===== config.mk =====
export PLATFORM = ihp-sg13g2
export DESIGN_NAME = serial_addsub
export DESIGN_NICKNAME = d
export VERILOG_FILES = /design/src/rtl/serial_addsub_pkg.sv /design/src/rtl/full_adder.sv /design/src/rtl/serial_addsub.sv
export SDC_FILE = /design/constraint.sdc
export NUM_CORES = 1
export LEC_CHECK = 0
export BUFFER_PORTS_ARGS = -buffer_cell sg13g2_buf_2
export CORE_UTILIZATION = 50
export CTS_BUF_LIST = sg13g2_buf_16
export DETAILED_ROUTE_END_ITERATION = 8
export GPL_ROUTABILITY_DRIVEN = 0
export PLACE_DENSITY_LB_ADDON = 0.1
export SETUP_SLACK_MARGIN = 0.15
export SLEW_MARGIN = 20
export SYNTH_ARGS = -nofsm -noshare
export SYNTH_HDL_FRONTEND = slang
export SYNTH_HIERARCHICAL = 1
export SYNTH_SLANG_ARGS = --single-unit
export TNS_END_PERCENT = 10

===== constraint.sdc =====
create_clock -name clk -period 1.1 [get_ports clk]
set_clock_uncertainty 0.1 [all_clocks]
set_input_delay 0.055 -clock clk [delete_from_list [all_inputs] [get_ports clk]]
set_output_delay 0.055 -clock clk [all_outputs]
set_load 0.05 [all_outputs]

===== src/rtl/serial_addsub_pkg.sv =====
// Shared definitions for the bit-serial adder/subtractor: FSM encoding and
// the counter-width helper derived from the operand width.
package serial_addsub_pkg;

  typedef enum logic [1:0] {
    IDLE = 2'd0,
    RUN  = 2'd1,
    DONE = 2'd2
  } state_t;

  // Bit counter must hold 0..WIDTH-1 with headroom so it never wraps.
  function automatic int cnt_width(input int width);
    return $clog2(width) + 1;
  endfunction

endpackage


===== src/rtl/full_adder.sv =====
// One-bit full-adder cell shared across datapaths.
module full_adder (
  input  logic a,
  input  logic b,
  input  logic c,
  output logic sum,
  output logic cout
);

  assign sum  = a ^ b ^ c;
  assign cout = (a & b) | (c & (a ^ b));

endmodule


===== src/rtl/serial_addsub.sv =====
// Bit-serial adder/subtractor: processes one bit per clock, LSB first, through
// a single full-adder cell with a registered carry. Subtraction is a + ~b + 1,
// the +1 coming from presetting the carry register.
module serial_addsub
  import serial_addsub_pkg::*;
#(
  parameter int WIDTH = 8
) (
  input  logic             clk,
  input  logic             rst_n,
  input  logic             start,
  input  logic             sub,
  input  logic [WIDTH-1:0] a,
  input  logic [WIDTH-1:0] b,
  output logic             ready,
  output logic             busy,
  output logic             done,
  output logic [WIDTH-1:0] sum,
  output logic             cout,
  output logic             ovf
);

  localparam int                CNT_W      = cnt_width(WIDTH);
  localparam logic [CNT_W-1:0]  CNT_LAST   = CNT_W'(WIDTH - 1);
  localparam logic [CNT_W-1:0]  CNT_MSB_IN = CNT_W'(WIDTH - 2);

  if (WIDTH < 2 || WIDTH > 64) begin : g_width_check
    $error("serial_addsub: WIDTH must be in 2..64");
  end

  state_t             r_state;
  logic [WIDTH-1:0]   r_op_a;
  logic [WIDTH-1:0]   r_op_b;
  logic [WIDTH-1:0]   r_res;
  logic               r_carry;
  logic               r_c_msb_in;
  logic [CNT_W-1:0]   r_cnt;
  logic               r_ready;
  logic               r_busy;
  logic               r_done;
  logic [WIDTH-1:0]   r_sum;
  logic               r_cout;
  logic               r_ovf;

  logic               w_s;
  logic               w_c;
  logic [WIDTH-1:0]   w_res_next;

  full_adder u_fa (
    .a    (r_op_a[0]),
    .b    (r_op_b[0]),
    .c    (r_carry),
    .sum  (w_s),
    .cout (w_c)
  );

  // Result register after this bit is shifted in from the top.
  assign w_res_next = {w_s, r_res[WIDTH-1:1]};

  // Control FSM plus serial datapath; all outputs come straight from registers.
  // NOTE: every state element here uses <= so all registers update together
  // from pre-edge values; a blocking = would let later lines see new values.
  always_ff @(posedge clk or negedge rst_n) begin
    if (!rst_n) begin
      r_state    <= IDLE;
      r_op_a     <= '0;
      r_op_b     <= '0;
      r_res      <= '0;
      r_carry    <= 1'b0;
      r_c_msb_in <= 1'b0;
      r_cnt      <= '0;
      r_ready    <= 1'b1;
      r_busy     <= 1'b0;
      r_done     <= 1'b0;
      r_sum      <= '0;
      r_cout     <= 1'b0;
      r_ovf      <= 1'b0;
    end else begin
      case (r_state)
        IDLE: begin
          if (start) begin
            r_op_a  <= a;
            r_op_b  <= sub ? ~b : b;
            r_carry <= sub;
            r_cnt   <= '0;
            r_ready <= 1'b0;
            r_busy  <= 1'b1;
            r_state <= RUN;
          end
        end

        RUN: begin
          r_res   <= w_res_next;
          r_op_a  <= r_op_a >> 1;
          r_op_b  <= r_op_b >> 1;
          r_carry <= w_c;
          r_cnt   <= r_cnt + 1'b1;
          // Carry out of bit WIDTH-2 is the carry into the MSB, needed for ovf.
          if (r_cnt == CNT_MSB_IN) begin
            r_c_msb_in <= w_c;
          end
          if (r_cnt == CNT_LAST) begin
            r_sum   <= w_res_next;
            r_cout  <= w_c;
            r_ovf   <= r_c_msb_in ^ w_c;
            r_done  <= 1'b1;
            r_state <= DONE;
          end
        end

        DONE: begin
          r_done  <= 1'b0;
          r_busy  <= 1'b0;
          r_ready <= 1'b1;
          r_state <= IDLE;
        end

        default: begin
          r_done  <= 1'b0;
          r_busy  <= 1'b0;
          r_ready <= 1'b1;
          r_state <= IDLE;
        end
      endcase
    end
  end

  assign ready = r_ready;
  assign busy  = r_busy;
  assign done  = r_done;
  assign sum   = r_sum;
  assign cout  = r_cout;
  assign ovf   = r_ovf;

endmodule


==> results.yml, run 1 <==
outcome:
  status: "completed"
clock_network:
  cts_tree: "done"
  htreeDepth: 3
  path_clk_slew_ns: 0.02
  cts.sinks: 44
  clk_path_buf_depth: 2
  cts-root-buf: "buf_16"
  numCtsBuffers: 9
  clk_latency_ns: 0.16
cells_and_area:
  drive_gt1_frac: 0.2426
  area_growth_syn_to_layout_pct: 26.40
  layout_common_cells: "40 x dfrbpq_1, 38 x buf_2, 31 x mux2_1, 22 x inv_1, 18 x buf_1"
  n_antenna_cell: 0
  fin_nets: 250
  final_common_cell: "dfrbpq_1"
timing:
  setup-tns-final_ns: 0
  slew_headroom: 0.9171
  finalCritPeriodShare: 0.8805
  worst_slew_pin_slew_ns: 0.2079
  fanout_violations: 0
  period_needed_ns: 0.9686
  slew_viol_final: 0
  hold_viol: 0
  grt_setup_unrepaired: "true"
  setup_viol_count_final: 0
  max_freq_mhz: 1032
critical_path:
  critPathTopFamily: "buffers and inverters"
  arrival_ns: 0.91
  max_stage_delay_ns: 0.20
  startpoint_type: "register"
  path_class: "register to register"
  cp.buffers_inverters: 1
  path_cells: "o21ai_1, buf_2, mux2_1"
  required_ns: 1.04
  cp_max_fo: 8
  cpMaxStageDelayCell: "buf_2"
  worst_setup_path_end_kind: "register"
floorplanning:
  initial_utilization: 0.5361
  placementRows: 21
  chipWidth_um: 119.6
  core_region_area_um2: 6668
  taps: 0
  die-area_um2: 14290
  io_pins: 33
  die_h_um: 119.6
job:
  maxCapViolations: 0
drt:
  first_pass_iters: 4
  wirelength_mm: 5.616
  viasPerCell: 5.753
  drc: 0
  antenna_left: 0
  wl_per_cell_um: 23.90
  drt_iter0_markers: 51
  vias: 1352
synthesis:
  netlist.area_leader.share: 0.6031
  synth_cell_type_count: 21
  postSynthCellCount: 166
  synth_largest_area_cell: "dfrbpq_1"
  ys_ff_latch: 44
  synth_seq_area_share: 0.6031
  synthFlopType: "dfrbpq_1"
  synth_area_um2: 3574
  synth_warnings: 4
  syn_nets: 186
  ys_top_cells_by_area: "dfrbpq_1 60%, mux2_1 16%, a22oi_1 3.3%"
  syn_area_per_cell_um2: 21.53
power:
  leakagePower_nw: 170.4
  finalPower_mw: 7.248
  pwr_density_cell_nw_per_um2: 1604
  vdd_drop_max_v: 0.01098
min_path:
  hold_path.class: "input port to register"
global_routing:
  grt_usage: 0.05755
  antenna_found_initial: 0
  grt_pass1_wl_mm: 9.057
  grt-ovfl-total: 0
  grt_pass1_vias: 1468
  grt_max_degree: 9
place:
  port_buffers: 32
  hpwl_mm: 4.231
[routing by layer]
metal | wire, µm | vias up | global-route usage | share of wire
Metal1 | - | 737 | - | -
Metal2 | 2990 | 591 | 0.1441 | 0.53
Metal3 | 2485 | 24 | 0.09215 | 0.44
Metal4 | 141 | 0 | 0 | 0.025
Metal5 | 0 | - | 0 | 0
[area by class of cell]
type,count,area (µm²)
flip-flops and latches,44,2163
fillers,310,2150
multi-input cells,98,1245
repair buffers,62,582.4
clock buffers,9,408.2
inverters,15,81.65
clock inverters,7,38.10
[timing repair]
item,CTS,global route
resized for setup,7,1
cloned,0,0
endpoints found under the setup margin,32,41
hold endpoints to repair,1,0
pin swaps,2,2
setup buffers,3,3
hold buffers,1,0
[metrics by stage]
stage | cell area, µm² | hold slack (ns) | util | instances | setup slack (ns)
after floorplan | 3582 | 0.05201 | - | 166 | 0.06343
after global placement | 3979 | 0.1393 | 0.5967 | 212 | 0.08099
after detailed placement | 3979 | 0.1446 | 0.5967 | 212 | 0.06501
after CTS | 4494 | 0.04958 | 0.6740 | 232 | 0.1230
after global routing | 4518 | 0.07124 | 0.6776 | 235 | 0.07398
final | 4518 | 0.05469 | 0.6776 | 235 | 0.1314
[worst reg2reg max path, stage delays in order (launching register included)]
cell      delay, ns
dfrbpq_2       0.19
o21ai_1        0.17
buf_2          0.20
mux2_1         0.18
[cells by family (layout without fill, tap and decap cells)]
logic type / Yosys count / count (layout) / share of synthesized area
XOR/XNOR: 11 / 11 / 0.04468
AO/OA/AOI/OAI: 31 / 31 / 0.08517
flip-flops: 44 / 44 / 0.6031
AND/OR/NAND/NOR: 25 / 25 / 0.06092
multiplexers: 31 / 31 / 0.1574
buffers and inverters: 24 / 93 / 0.04874
[report_power, final]
part / internal (mW) / switching (mW)
Combinational: 0.991 / 1.09
Sequential: 3.22 / 0.249
Clock: 1.21 / 0.492
[Yosys cell counts, drive strengths merged (3+ instances only)]
cell type and n:
a21oi 6, a22oi 11, buf 9, dfrbpq 44, inv 15, mux2 31, nand2 6, nand2b 5
nand3 3, nor2 5, o21ai 13, xnor2 3, xor2 8
[final timing paths]
path / slack, ns / start / cells after the start / endpoint
hold reg to reg: 0.19 / busy / 2 / busy
hold / removal: 0.05 / b[7] / 4 / r_op_b[7]
max in group asynchronous: 0.54 / rst_n / 3 / r_op_a[1]
setup reg to reg: 0.13 / r_state[0] / 3 / r_op_a[1]
setup / recovery: 0.13 / r_state[0] / 3 / r_op_a[1]
min in group asynchronous: 0.07 / rst_n / 1 / r_op_b[1]
[registers in the layout, indices dropped and copies added, names as in the netlist]
name        count
busy            1
cout            1
done            1
ovf             1
r_c_msb_in      1
r_carry         1
r_cnt           4
r_op_a          8
r_op_b          8
r_res           7
r_state         2
ready           1
sum             8
Power figures use the tool's default switching activity.
==> run 2: changes to the inputs <==
--- a/config.mk
+++ b/config.mk
@@ -10,6 +10,7 @@
 export CTS_BUF_LIST = sg13g2_buf_16
 export DETAILED_ROUTE_END_ITERATION = 8
 export GPL_ROUTABILITY_DRIVEN = 0
+export GPL_TIMING_DRIVEN = 0
 export PLACE_DENSITY_LB_ADDON = 0.1
 export SETUP_SLACK_MARGIN = 0.15
 export SLEW_MARGIN = 20
==> run 2 against run 1 <==
Effect of this change:
- combinational power grew 16%
- clock power hardly changed
- global-route usage increased by 0.41 points
- clock-buffer cell count is the same
- first-iteration DRC count increased by 18%
- die area unchanged
- worst hold slack worse by 0.017 ns
- routed wire length up 12%
- register-to-register slack worse by 0.11 ns
- non-clock buffer count increased by 5
- power increased by 5.1%
- sequential cell count stayed put
- critical path type unchanged
==> results.yml, run 2 (synthesis gave the netlist of run 1 again) <==
outcome:
  status: "completed"
global_routing:
  grt_pass1_vias: 1493
  grt_usage: 0.06166
  grt_max_degree: 9
  antenna_found_initial: 0
  grt-ovfl-total: 0
  grt_pass1_wl_mm: 9.424
timing:
  slew_viol_final: 0
  fanout_violations: 0
  worst_slew_pin_slew_ns: 0.2460
  hold_viol: 0
  period_needed_ns: 1.078
  grt_setup_unrepaired: "true"
  setup_slack_ns: 0.02217
  setup-tns-final_ns: 0
  setup_viol_count_final: 0
  max_freq_mhz: 927.8
  finalCritPeriodShare: 0.9798
  slew_headroom: 0.9019
power:
  vdd_drop_max_v: 0.007759
  leakagePower_nw: 167.9
  pwr_density_cell_nw_per_um2: 1612
critical_path:
  startpoint_type: "register"
  max_stage_delay_ns: 0.19
  arrival_ns: 1.02
  crit_path_frequent_cell: "buf_8"
  path_cells: "nand2b_2, buf_8, nor3_2, buf_8, buf_2, mux2_1"
  cp_max_fo: 5
  worst_setup_path_end_kind: "register"
  rrSetupSlack_ns: 0.02
  r2r_end: "sum[6]"
  rr_worst_depth: 6
  path_class: "register to register"
  required_ns: 1.04
  cpMaxStageDelayCell: "dfrbpq_2"
  rr_startpoint: "r_state[1]"
floorplanning:
  initial_utilization: 0.5361
  chipWidth_um: 119.6
  die_h_um: 119.6
  taps: 0
  placementRows: 21
  die-area_um2: 14290
  io_pins: 33
  core_region_area_um2: 6668
min_path:
  hold_path.class: "input port to register"
  hold_end: "r_op_b[7]"
  hold_depth: 4
  holdCritStartpoint: "b[7]"
drt:
  first_pass_iters: 4
  drt_iter0_markers: 60
  wl_per_cell_um: 26.42
  wirelength_mm: 6.262
  drc: 0
  vias: 1457
  antenna_left: 0
  viasPerCell: 6.148
clock_network:
  cts_tree: "done"
  clk_path_buf_depth: 2
  cts.sinks: 44
  clk_latency_ns: 0.16
  cts-root-buf: "buf_16"
  htreeDepth: 3
  numCtsBuffers: 9
  path_clk_slew_ns: 0.02
cells_and_area:
  layout_common_cells: "40 x dfrbpq_1, 38 x buf_2, 31 x mux2_1, 19 x inv_1, 17 x buf_1"
  n_antenna_cell: 0
  final_util: 0.7091
  fin_nets: 255
  area_growth_syn_to_layout_pct: 32.28
  drive_gt1_frac: 0.2743
  final_common_cell: "dfrbpq_1"
job:
  maxCapViolations: 0
place:
  place_ws_ns: -0.2810
  port_buffers: 31
  hpwl_mm: 4.296
## run 2: critical path, delay by kind of cell (launching register included)
family	cells	cell delay, ns
buf+inv	3	0.28
simple gates	2	0.23
flops	1	0.19
mux	1	0.15
## run 2: metal layers
metal   global-route usage  up-vias  wire length (µm)
Metal1                   -      745                 -
Metal2              0.1511      678              3329
Metal3              0.1003       34              2758
Metal4            0.001332        0               174
Metal5                   0        -                 0
## run 2: cell type report
class | count | area, µm²
Buffer | 9 | 134.3
Multi-Input combinational cell | 98 | 1254
Timing Repair Buffer | 58 | 665.9
Fill cell | 279 | 1940
Clock buffer | 9 | 408.2
Sequential cell | 44 | 2163
Inverter | 15 | 81.65
Clock inverter | 4 | 21.77
## run 2: per-stage QoR
stage	cell area, µm²	total power [mW]	instances	hold slack (ns)
after global placement	3863	5.385	197	0.1354
final	4728	7.621	237	0.03725
after CTS	4556	7.370	235	0.02835
after detailed placement	3972	5.519	212	0.1450
after global routing	4728	7.926	237	0.04650
after floorplan	3582	4.979	166	0.05201
## run 2: report_power, final
part | internal, mW | switching (mW) | total [mW]
logic | 1.25 | 1.16 | 2.41
registers | 3.22 | 0.295 | 3.51
clock network | 1.20 | 0.501 | 1.70
total | 5.66 | 1.96 | 7.62
## run 2: worst max path at each step
stage | from | depth (start not counted) | end
after floorplan | r_state[1] | 5 | cout
after global placement | r_state[1] | 5 | sum[4]
after detailed placement | r_state[1] | 6 | cout
after CTS | r_state[1] | 6 | sum[5]
after global routing | r_state[1] | 6 | sum[6]
final | r_state[1] | 6 | sum[6]
## run 2: repair_timing
item                                    4_1_cts  5_1_grt
pin swaps                                     2       16
setup buffers                                 9        2
endpoints found under the setup margin       42       41
hold buffers                                  1        0
gates resized for setup                      13       25
endpoints found under the hold margin         1        0
==> run 3: changes to the inputs <==
--- a/config.mk
+++ b/config.mk
@@ -5,10 +5,10 @@
 export SDC_FILE = /design/constraint.sdc
 export NUM_CORES = 1
 export LEC_CHECK = 0
-export BUFFER_PORTS_ARGS = -buffer_cell sg13g2_buf_2
-export CORE_UTILIZATION = 50
+export CORE_UTILIZATION = 55
 export CTS_BUF_LIST = sg13g2_buf_16
 export DETAILED_ROUTE_END_ITERATION = 8
+export DONT_BUFFER_PORTS = 1
 export GPL_ROUTABILITY_DRIVEN = 0
 export GPL_TIMING_DRIVEN = 0
 export PLACE_DENSITY_LB_ADDON = 0.1
==> run 3 against run 2 <==
Effect of this change:
- the flow now finishes with violations (hold timing)
- worst hold slack lost 0.14 ns
- routed wire length down 7.4%
- clock-buffer cell count is the same
- utilization is 2.9 points higher
- register-to-register slack barely moved
- sequential share of layout area grew 2.7 points
- setup slack better by 0.0044 ns
- cell count decreased by 9.7%
- sequential cell count stayed put
- first-iteration DRC count rose by 57%
- via count is 9.0% lower
- global-route usage about the same
==> results.yml, run 3 (synthesis gave the netlist of run 1 again) <==
outcome:
  status: "complete, but fails checks"
  violations: "hold timing"
floorplanning:
  chipWidth_um: 115.6
  io_pins: 33
  taps: 0
  initial_utilization: 0.5898
  die-area_um2: 13370
  core_region_area_um2: 6060
  die_h_um: 115.6
  placementRows: 20
critical_path:
  required_ns: 1.04
  cpMaxStageDelayCell: "dfrbpq_2"
  arrival_ns: 1.01
  cp_max_fo: 7
  r2r_end: "sum[6]"
  startpoint_type: "register"
  rr_worst_depth: 6
  path_cells: "nand2b_1, buf_8, nor3_2, buf_8, buf_16, mux2_1"
  rrSetupSlack_ns: 0.03
  critPathLaunch: "r_state[1]"
  crit_path_frequent_cell: "buf_8"
  rr_startpoint: "r_state[1]"
  max_stage_delay_ns: 0.19
  path_class: "register to register"
  worst_setup_path_end_kind: "register"
  crit_end: "sum[6]"
global_routing:
  grt_usage: 0.06149
  grt_max_degree: 45
  grt-ovfl-total: 0
  grt_pass1_wl_mm: 9.230
  antenna_found_initial: 0
  grt_pass1_vias: 1422
drt:
  viasPerCell: 6.196
  antenna_left: 0
  wirelength_mm: 5.801
  vias: 1326
  drc: 0
  first_pass_iters: 4
  wl_per_cell_um: 27.11
  drt_iter0_markers: 94
min_path:
  hold_path.class: "input port to asynchronous set/reset pin"
timing:
  hold_viol: 44
  whs_ns: -0.1037
  period_needed_ns: 1.073
  fanout_violations: 0
  slew_headroom: 0.9025
  finalCritPeriodShare: 0.9758
  worst_slew_pin_slew_ns: 0.2445
  grt_setup_unrepaired: "true"
  max_freq_mhz: 931.6
  setup_viol_count_final: 0
  slew_viol_final: 0
clock_network:
  holdBufCountCts: 2
  cts-root-buf: "buf_16"
  numCtsBuffers: 9
  htreeDepth: 3
  cts.sinks: 44
  clk_path_buf_depth: 2
  cts_tree: "done"
  clk_latency_ns: 0.16
  path_clk_slew_ns: 0.02
power:
  p_int_mw: 5.512
  switching_share: 0.2535
  clkPwrFrac: 0.231
  pwr_density_cell_nw_per_um2: 1652
  leakagePower_nw: 139.2
  switchingPower_mw: 1.872
  vdd_drop_max_v: 0.008897
  finalPower_mw: 7.385
  power_frac_seq: 0.521
  combPwrFrac: 0.248
cells_and_area:
  drive_gt1_frac: 0.1636
  design_area_um2: 4471
  n_antenna_cell: 0
  final_util: 0.7377
  fin_nets: 229
  area_growth_syn_to_layout_pct: 25.08
  final_common_cell: "dfrbpq_1"
  layout_common_cells: "39 x dfrbpq_1, 31 x mux2_1, 21 x inv_1, 21 x buf_1, 13 x o21ai_1"
place:
  port_buffers: 0
  hpwl_mm: 3.739
  placed_area_um2: 3640
job:
  maxCapViolations: 0
==> run 3: changes by cell type in the layout (fill, tap and decap cells not counted) <==
cell	change
buf_1	+4
buf_16	-1
buf_2	-30
dfrbpq_1	-1
dfrbpq_2	+1
dlygate4sd3_1	+1
inv_1	+2
inv_2	+1
nand2b_1	+1
nand2b_2	-1
==> run 3: per-layer routing <==
metal	global-route usage	wire length (µm)	vias up	part of all wire
Metal1	-	-	695	-
Metal2	0.1667	3347	613	0.58
Metal3	0.08951	2362	18	0.41
Metal4	0	91	0	0.016
Metal5	0	0	-	0
==> run 3: what timing repair did <==
| action | in CTS | in global routing |
|---|---|---|
| endpoints found under the hold margin | 46 | 44 |
| endpoints found under the setup margin | 40 | 37 |
| pin swaps | 3 | 21 |
| setup buffers | 16 | 6 |
| gates resized for setup | 15 | 21 |
==> run 3: power groups by stage <==
stage	Combinational [mW]	Sequential, mW	Clock [mW]
detailed placement	1.44	3.88	0
global route	2.01	3.92	1.80
CTS	1.62	3.87	1.74
global placement	1.35	3.86	0
finish	1.83	3.84	1.70
floorplan	1.21	3.77	0
==> run 3: critical path: cells and delay by family, from the launching register on <==
kind | cells | cell delay (ns)
DFF | 1 | 0.19
buffers and inverters | 3 | 0.28
and+or+nand+nor | 2 | 0.23
muxes | 1 | 0.15
==> run 3: area by class of cell <==
class	instances	area, µm²
Buffer	9	114.3
Clock buffer	9	408.2
Clock inverter	7	38.10
Fill cell	253	1589
Inverter	15	83.46
Multi-Input combinational cell	98	1248
Sequential cell	44	2165
Timing Repair Buffer	32	413.7
==> run 3: worst min path at each step <==
stage,slack (ns),startpoint,endpoint,depth (start not counted)
after floorplan,0.05,rst_n,busy,0
after global placement,0.07,rst_n,ready,0
after detailed placement,0.07,rst_n,busy,0
after CTS,-0.1,rst_n,ready,0
after global routing,-0.10,rst_n,busy,0
final,-0.10,rst_n,ready,0
==> run 3: per-stage QoR <==
step                TNS (ns)  setup WS [ns]  hold slack [ns]  instances
detailed placement    -3.539        -0.2923          0.07188        174
global route         -0.2547       -0.05112          -0.1046        214
CTS                        0        0.02411         -0.09851        208
finish                     0        0.02658          -0.1037        214
global placement     -0.4704       -0.06533          0.06920        166
floorplan                  0        0.06343          0.05201        166
